[src/rtl/riscv_trace_capture.sv]
// ============================================================================
// Module      : riscv_trace_capture
// Description : Passive trace recorder for the multicycle RISC-V core. Logs
//               one entry per control-state change into a FIFO and drains it
//               through a valid/ready port. Optional macro TRACE_OPERANDS_EN
//               adds ALU operand A/B to every entry.
// Revision    : 1.0 - initial release
// ============================================================================
`timescale 1ns/1ps
`default_nettype none

module riscv_trace_capture #(
  parameter int STATE_W    = 5,
  parameter int DATA_W     = 64,
  parameter int DEPTH      = 16,
  parameter int MAX_CYCLES = 64,
  parameter int STAMP_W    = 16
) (
  input  logic                     clk,
  input  logic                     reset,
  input  logic                     arm,
  input  logic [STATE_W-1:0]       state_in,
  input  logic [DATA_W-1:0]        wd_in,
  input  logic [DATA_W-1:0]        alu_a_in,
  input  logic [DATA_W-1:0]        alu_b_in,
  input  logic [DATA_W-1:0]        alu_y_in,
  input  logic                     rd_ready,
  output logic                     rd_valid,
  output logic [STAMP_W-1:0]       rd_stamp,
  output logic [STATE_W-1:0]       rd_state,
  output logic [DATA_W-1:0]        rd_wd,
  output logic [DATA_W-1:0]        rd_alu_y,
`ifdef TRACE_OPERANDS_EN
  output logic [DATA_W-1:0]        rd_alu_a,
  output logic [DATA_W-1:0]        rd_alu_b,
`endif
  output logic [$clog2(DEPTH):0]   count,
  output logic                     overflow,
  output logic                     capturing,
  output logic                     done
);

  localparam int c_aw = $clog2(DEPTH);
  localparam int c_cw = c_aw + 1;
  localparam logic [c_cw-1:0]    c_depth = c_cw'(DEPTH);
  localparam logic [STAMP_W-1:0] c_last  = STAMP_W'(MAX_CYCLES - 1);

  typedef enum logic [1:0] {
    S_IDLE = 2'd0,
    S_CAP  = 2'd1,
    S_DONE = 2'd2
  } state_t;

  state_t r_state;
  state_t w_state_nxt;
  logic   w_start;

  logic [STAMP_W-1:0] r_cnt;
  logic [STATE_W-1:0] r_prev;
  logic               r_first;
  logic               r_ovf;
  logic [c_aw-1:0]    r_wptr;
  logic [c_aw-1:0]    r_rptr;
  logic [c_cw-1:0]    r_count;

  logic w_push;
  logic w_pop;
  logic w_full;
  logic w_wr_en;
  logic w_drop;

  logic [STAMP_W-1:0] r_mem_stamp [DEPTH];
  logic [STATE_W-1:0] r_mem_state [DEPTH];
  logic [DATA_W-1:0]  r_mem_wd    [DEPTH];
  logic [DATA_W-1:0]  r_mem_y     [DEPTH];

  // ---------------------------------------------------------------- FSM
  always_ff @(posedge clk or negedge reset) begin
    if (!reset) begin
      r_state <= S_IDLE;
    end else begin
      r_state <= w_state_nxt;
    end
  end

  always_comb begin
    w_state_nxt = r_state;
    w_start     = 1'b0;
    case (r_state)
      S_IDLE: begin
        if (arm) begin
          w_state_nxt = S_CAP;
          w_start     = 1'b1;
        end
      end
      S_CAP: begin
        if (r_cnt == c_last) begin
          w_state_nxt = S_DONE;
        end
      end
      S_DONE: begin
        if (arm) begin
          w_state_nxt = S_CAP;
          w_start     = 1'b1;
        end
      end
      default: begin
        w_state_nxt = S_IDLE;
      end
    endcase
  end

  // ---------------------------------------------------------- FIFO control
  assign rd_valid = (r_count != '0);
  assign w_full   = (r_count == c_depth);
  assign w_push   = (r_state == S_CAP) && (r_first || (state_in != r_prev));
  // The arming edge flushes the FIFO, so a coincident pop must not count.
  assign w_pop    = rd_valid && rd_ready && !w_start;
  assign w_wr_en  = w_push && (!w_full || w_pop);
  assign w_drop   = w_push && w_full && !w_pop;

  always_ff @(posedge clk or negedge reset) begin
    if (!reset) begin
      r_cnt   <= '0;
      r_prev  <= '0;
      r_first <= 1'b0;
      r_ovf   <= 1'b0;
      r_wptr  <= '0;
      r_rptr  <= '0;
      r_count <= '0;
    end else if (w_start) begin
      r_cnt   <= '0;
      r_first <= 1'b1;
      r_ovf   <= 1'b0;
      r_wptr  <= '0;
      r_rptr  <= '0;
      r_count <= '0;
    end else begin
      if (r_state == S_CAP) begin
        r_cnt   <= r_cnt + STAMP_W'(1);
        r_prev  <= state_in;
        r_first <= 1'b0;
      end
      if (w_drop) begin
        r_ovf <= 1'b1;
      end
      if (w_wr_en) begin
        r_wptr <= r_wptr + c_aw'(1);
      end
      if (w_pop) begin
        r_rptr <= r_rptr + c_aw'(1);
      end
      case ({w_wr_en, w_pop})
        2'b10:   r_count <= r_count + c_cw'(1);
        2'b01:   r_count <= r_count - c_cw'(1);
        default: r_count <= r_count;
      endcase
    end
  end

  // ------------------------------------------------------------- storage
  always_ff @(posedge clk) begin
    if (w_wr_en) begin
      r_mem_stamp[r_wptr] <= r_cnt;
      r_mem_state[r_wptr] <= state_in;
      r_mem_wd[r_wptr]    <= wd_in;
      r_mem_y[r_wptr]     <= alu_y_in;
    end
  end

  // Head fields are forced to zero when empty so stale slots never leak out.
  assign rd_stamp = rd_valid ? r_mem_stamp[r_rptr] : '0;
  assign rd_state = rd_valid ? r_mem_state[r_rptr] : '0;
  assign rd_wd    = rd_valid ? r_mem_wd[r_rptr]    : '0;
  assign rd_alu_y = rd_valid ? r_mem_y[r_rptr]     : '0;

`ifdef TRACE_OPERANDS_EN
  logic [DATA_W-1:0] r_mem_a [DEPTH];
  logic [DATA_W-1:0] r_mem_b [DEPTH];

  always_ff @(posedge clk) begin
    if (w_wr_en) begin
      r_mem_a[r_wptr] <= alu_a_in;
      r_mem_b[r_wptr] <= alu_b_in;
    end
  end

  assign rd_alu_a = rd_valid ? r_mem_a[r_rptr] : '0;
  assign rd_alu_b = rd_valid ? r_mem_b[r_rptr] : '0;
`else
  logic w_unused_ops;
  assign w_unused_ops = ^{alu_a_in, alu_b_in};
`endif

  assign count     = r_count;
  assign overflow  = r_ovf;
  assign capturing = (r_state == S_CAP);
  assign done      = (r_state == S_DONE);

endmodule

`default_nettype wire
[config.mk]
export PLATFORM = asap7
export DESIGN_NAME = riscv_trace_capture
export DESIGN_NICKNAME = d
export VERILOG_FILES = /design/src/rtl/riscv_trace_capture.sv
export SDC_FILE = /design/constraint.sdc
export NUM_CORES = 2
export LEC_CHECK = 0
export ABC_AREA = 1
export ABC_CLOCK_PERIOD_IN_PS = 1640
export BUFFER_PORTS_ARGS = -buffer_cell BUFx2_ASAP7_75t_R
export CAP_MARGIN = 20
export CORE_UTILIZATION = 55
export CORNER = WC
export CTS_CLUSTER_SIZE = 16
export DETAILED_ROUTE_END_ITERATION = 16
export PLACE_DENSITY = 0.7
export SETUP_SLACK_MARGIN = 40.0
export SYNTH_ARGS = -nofsm -noshare
export SYNTH_HDL_FRONTEND = slang
export SYNTH_SLANG_ARGS = --single-unit
[constraint.sdc]
# times in ps, capacitances in fF
create_clock -name clk -period 1640 [get_ports clk]
set_input_delay 82 -clock clk [delete_from_list [all_inputs] [get_ports clk]]
set_output_delay 82 -clock clk [all_outputs]
set_load 5 [all_outputs]
Word-level counts from Yosys, hierarchy flattened. Memories as Yosys holds them, arrays and structs flattened. Cells that the tools add are included.

Word-level logic and storage cells: 71. Output and inout port bits: 158. Memories: 4. Bits in latches: 0. Bits in writable memories: 2384. Register bits: 38. ROM bits: 0.

Memory list: r_mem_wd (words 16, width 64, rd ports 1, clocked after memory_dff 0, write ports 1, line 74) `logic [DATA_W-1:0] r_mem_wd [DEPTH];`; r_mem_y (words 16, width 64, rd ports 1, clocked after memory_dff 0, write ports 1, line 75) `logic [DATA_W-1:0] r_mem_y [DEPTH];`; r_mem_stamp (words 16, width 16, rd ports 1, clocked after memory_dff 0, write ports 1, line 72) `logic [STAMP_W-1:0] r_mem_stamp [DEPTH];`; r_mem_state (words 16, width 5, rd ports 1, clocked after memory_dff 0, write ports 1, line 73) `logic [STATE_W-1:0] r_mem_state [DEPTH];`.

Add/subtract/negate cells: 5. Equality and inequality tests: 9. $lt $le $gt $ge: 0. Shift-type cells: 0. Multipliers: 0. Mux-type cells: 23. Reduce and logical (&&, ||, !) cells: 21. Div/mod/pow operators: 0. Bitwise logic cells: 1.

Operators by type and width (number): 64-bit 2-to-1 mux (2); 16-bit 2-to-1 mux (3); 16-bit by 1-bit adder with 16-bit output, second input constant (1); 16-bit by 6-bit == test with 1-bit output, second input constant (1); 4-bit 2-to-1 mux (4); 5-bit 2-to-1 mux (2); 5-bit one-hot mux with 2 select lines (1); 4-bit by 1-bit adder with 4-bit output, second input constant (2); 1-bit 2-to-1 mux (8); 2-bit nonzero test (4); 1-bit logical AND (6); 5-bit by 1-bit adder with 5-bit output, second input constant (1); 5-bit == test, second input constant (1); 5-bit != test (1); 5-bit nonzero test (1); 5-bit by 1-bit subtractor with 5-bit output, second input constant (1); 2-bit by 1-bit == test with 1-bit output, second input constant (2); 2-bit == test, second input constant (2); 2-bit 2-to-1 mux (2); 2-bit by 1-bit != test with 1-bit output, second input constant (2); 2-bit one-hot mux with 2 select lines (1); 2-bit AND reduction (2); 1-bit zero test (3); 3-bit nonzero test (1); 4 further kinds (5).

Logic depth before layout (Yosys ltp).
Depth in word-level cells: 10. Mapped depth: 12. Depth with buffers taken out: 12.

Worst setup path before layout. OpenSTA, ideal clock, no wires.

Kind: reg-to-reg. Start point: register r_count[3], in the netlist count[3]. End point: register r_count[4], in the netlist count[4]. Setup slack: 1078.9 ps. Buffers on the path: 0. Clock period less this slack: 561.1 ps. Stages on the path, launching flop included: 12. Arrival: 521.9 ps. Library setup time: 39.1 ps. Cell sequence: DFFASRHQNx1 -> AND2x2 -> NAND3x1 -> OAI21x1 -> AOI21x1 -> INVx1 -> FAx1 -> INVx1 -> OR3x1 -> AOI21x1 -> XOR2x2 -> OAI21x1.

Cells in the longest elaborated chain, start to end: 8. Elaborated cells on any way between the ends: 14. Those cells by class: add/sub (2); eq/ne (3); mux (2); reduce/logical (7).

RTL lines: start, declared (line 64) `logic [c_cw-1:0] r_count;`; start signal, assigned (line 154) `2'b10: r_count <= r_count + c_cw'(1);`; start signal, assigned (line 155) `2'b01: r_count <= r_count - c_cw'(1);`; start signal, assigned (line 156) `default: r_count <= r_count;`; 5-bit nonzero test (line 114) `assign rd_valid = (r_count != '0);`; 1-bit logical AND (2 in series) (line 118) `assign w_pop = rd_valid && rd_ready && !w_start;`; 1-bit logical OR (line 119) `assign w_wr_en = w_push && (!w_full || w_pop);`; 1-bit logical AND (line 119); 2-bit by 1-bit == test with 1-bit output / 2-bit == test (equally long branches) (line 153) `case ({w_wr_en, w_pop})`; 5-bit one-hot mux with 2 select lines (line 153); 5-bit 2-to-1 mux (line 131) `end else if (w_start) begin`.

Parallel ways exist; a longest one is shown, timed or not. A chain may end at the register's enable or synchronous reset.

Worst setup path after layout.
Start point: register r_rptr[1]. End point: output rd_wd[47].

Cells in the longest elaborated chain, start to end: 2.

RTL lines: start, declared (line 63) `logic [c_aw-1:0] r_rptr;`; start signal, assigned (line 151) `r_rptr <= r_rptr + c_aw'(1);`; memory 16 x 64 bit; 64-bit 2-to-1 mux (line 174) `assign rd_wd = rd_valid ? r_mem_wd[r_rptr] : '0;`; end, declared (line 31) `output logic [DATA_W-1:0] rd_wd,`.

No other way between the ends.

==> impl_metrics.env <==
export IMPL_hold_path_class="in2reg"
export IMPL_crit_path_start_kind="register"
export IMPL_grt_max_degree=79
export IMPL_internal_power_mw=4.24
export IMPL_hold_start="alu_y_in[38]"
export IMPL_portBuffers=294
export IMPL_power_leakage_nw=22200
export IMPL_grt_overflow=0
export IMPL_synth_seq_area_share_pct=39.4
export IMPL_clk_latency_ps=167
export IMPL_path_delay_family="buffers and inverters"
export IMPL_fin_setup_tns_ps=0
export IMPL_synthArstFlopShare_pct=1.57
export IMPL_synth_area_leaders="DFFHQNx1 (39%), OAI21x1 (31%), AOI221x1 (6.2%), INVx1 (6.2%), AO21x1 (5.3%)"
export IMPL_num_io_pins=423
export IMPL_dr_pass1_iters=7
export IMPL_startpoint="r_rptr[1]"
export IMPL_clock_power_share_pct=18.5
export IMPL_rows=211
export IMPL_wl_m4_um=5740
export IMPL_dieArea_um2=3510
export IMPL_cts_root_buf="BUFx16f"
export IMPL_m2_length_um=15700
export IMPL_clockBufferDepth=4
export IMPL_crit_path_end_kind="output pin"
export IMPL_p_per_area_nw_per_um2=3890
export IMPL_layout_worst_path_cycle_share_pct=76.3
export IMPL_tritoncts="done"
export IMPL_crit_path_max_fanout=71
export IMPL_synthCells=13800
export IMPL_grt_pass1_wl_um=68500
export IMPL_core_um2=3250
export IMPL_yosysTopAreaCell="DFFHQNx1"
export IMPL_clkSinkCount=2422
export IMPL_synth_distinct_cells=30
export IMPL_setup_viol=0
export IMPL_diodes=0
export IMPL_hold_viol_final=0
export IMPL_cts_reportedPaths_clkPinSlew_ps=20
export IMPL_slew_limit_headroom_pct=2.98
export IMPL_gp_congestion=0.565
export IMPL_synthTopCellsByCount="OAI21x1 (4780), INVx1 (2555), DFFHQNx1 (2384)"
export IMPL_routed_wl_um=47000
export IMPL_worst_slew_pin_slew_ps=310
export IMPL_cp_num_buf_inv=4
export IMPL_synth_area_per_cell_um2=0.131
export IMPL_ys_seq_elements=2422
export IMPL_synth_flop_cell="DFFHQNx1"
export IMPL_via_per_inst=9.22
export IMPL_p_sw_mw=2.97
export IMPL_yosysWarnings=1
export IMPL_syn_to_final_growth_pct=3.21
export IMPL_hpwl_um=26700
export IMPL_skew_ps=15.5
export IMPL_grt_usage_pct=15.6
export IMPL_period_minus_slack_ps=1251
export IMPL_drt_initial_drc_count=2311
export IMPL_final_antenna_net_count=0
export IMPL_slowest_stage="DFFASRHQNx1"
export IMPL_outcome="completed"
export IMPL_finalMaxSlewViolations=0
export IMPL_wl_per_cell_um=3.36
export IMPL_seqPwrFrac_pct=33.9
export IMPL_syn_area_um2=1800
export IMPL_start_util_pct=55.3
export IMPL_irDropWorstVdd_mv=1.83
export IMPL_max_freq_mhz=799
export IMPL_critPathKind="reg2out"
export IMPL_synth_most_common_cell="OAI21x1"
export IMPL_vias=129000
export IMPL_drv_cap=0
export IMPL_top_layer_used="M6"
export IMPL_crit_arrival_ps=1169
export IMPL_wl_m3_um=24500
export IMPL_r2r_start="r_state[0]"
export IMPL_power_switching_share_pct=41.1
export IMPL_drc=0
export IMPL_fin_cells=14000
export IMPL_drive_above_1_share_pct=8.69
export IMPL_dpl_cell_count=13700
export IMPL_numCtsBuffers=173
export IMPL_cpPeakStageDelay_ps=152
export IMPL_synth_top_area_share_pct=38.6
export IMPL_rsz0062_at_grt="no"
export IMPL_grt_pass1_vias=114000
export IMPL_die_w_um=59.2
export IMPL_path_cells="BUFx5 > NOR2x2 > BUFx3 > BUFx6f > AND2x2 > AOI221x1 > AO221x1 > AOI21x1 > BUFx2"
export IMPL_htree_levels=4
export IMPL_finalNetCount=13600
export IMPL_cts_setup_buffers=0
export IMPL_power_frac_comb_pct=47.7
export IMPL_fp_dieH_um=59.2
export IMPL_required_ps=1558
==> layer usage <==
layer  up-vias  track usage [%]
M1       45100                -
M2       73600             35.6
M3        9301             34.7
M4         812             2.90
M5           6             2.19
M6           0                0
M7           -                0
==> power by group through the flow <==
stage                     Clock, mW  Combinational [mW]  Sequential, mW
after CTS                      1.33                3.44            2.45
after global routing           1.38                3.60            2.47
final                          1.33                3.45            2.45
after global placement            0                3.38            2.49
after detailed placement          0                3.43            2.50
after floorplan                   0                2.88            2.47
==> worst paths after layout <==
check,to,slack [ps],depth (start not counted)
min in group asynchronous,overflow,32,6
worst max-delay path,rd_wd[47],389,9
worst max register to register,r_mem_y[5][31],522,10
worst min-delay path,r_mem_y[9][38],26,4
worst min register to register,r_mem_y[6][26],89,3
max in group asynchronous,r_cnt[6],1557,6
==> layout make-up <==
cell class	instances	area, um^2
clock buffers	187	76.9
clock inverters	6	1.20
fillers	16000	1400
inverters	2556	112
multi-input cells	7362	872
flip-flops and latches	2422	710
well taps	635	18.5
tie cells	38	1.66
repair buffers	762	66.1
==> stage by stage <==
step | hold WS (ps) | instance area, um^2 | util, % | setup slack [ps] | power, mW
finish | 26.0 | 1860 | 57.1 | 389 | 7.23
global route | 16.5 | 1860 | 57.1 | 367 | 7.45
CTS | 0.201 | 1860 | 57.1 | 399 | 7.22
detailed placement | 89.0 | 1780 | 54.6 | 550 | 5.92
global placement | 86.4 | 1780 | 54.6 | 557 | 5.86
floorplan | 53.8 | 1800 | - | 1079 | 5.35
==> timing repair <==
action                                  4_1_cts  5_1_grt
hold buffers                                 42        0
endpoints found under the hold margin       216        0
endpoints found under the setup margin        0        0
==> worst min-delay path, stage by stage <==
cell and delay, ps:
BUFx2 23, INVx1 13, BUFx2 74, OAI21x1 25
==> cells in the final DEF (no fill, tap or decap), types with 2 or more instances in the layout <==
cell,n
AND2x2,121
AND3x1,45
AO21x1,1090
AO221x1,304
AO32x1,5
AOI211x1,3
AOI21x1,136
AOI221x1,549
BUFx16f,19
BUFx2,525
BUFx24,162
BUFx3,61
BUFx5,138
BUFx6f,43
CKINVDCx12,2
DFFASRHQNx1,38
DFFHQNx1,2384
FAx1,2
INVx1,2550
INVx3,3
INVx4,4
INVx8,2
NAND2x1,17
NAND2x2,9
NAND3x1,4
NOR2x1,212
NOR2x2,2
NOR3x1,2
OA21x2,42
OAI21x1,4780
OR2x2,17
OR3x1,13
OR4x1,2
TIEHIx1,38
XNOR2x2,2
XOR2x2,4
==> logic make-up (layout without fill, tap and decap cells) <==
| group | after synthesis | in the layout | share of synthesized area (%) |
|---|---|---|---|
| adder cells (fa/ha/maj) | 2 | 2 | 0.0227 |
| XOR/XNOR | 6 | 6 | 0.0535 |
| AO/OA/AOI/OAI | 6909 | 6909 | 46.1 |
| buffers and inverters | 3975 | 3511 | 12.2 |
| AND/OR/NAND/NOR | 445 | 445 | 2.21 |
| flip-flops | 2422 | 2422 | 39.4 |
| other | 1 | 38 | 0.00243 |
==> state kept, by name, summed over array words and instances (netlist names) <==
| name | cells |
|---|---|
| r_state | 2 |
| count | 5 |
| r_rptr | 4 |
| r_mem_y | 1024 |
| r_cnt | 16 |
| r_first | 1 |
| overflow | 1 |
| r_wptr | 4 |
| r_prev | 5 |
| r_mem_state | 80 |
| r_mem_stamp | 256 |
| r_mem_wd | 1024 |
Note: power is estimated with default switching activity, not from simulation.
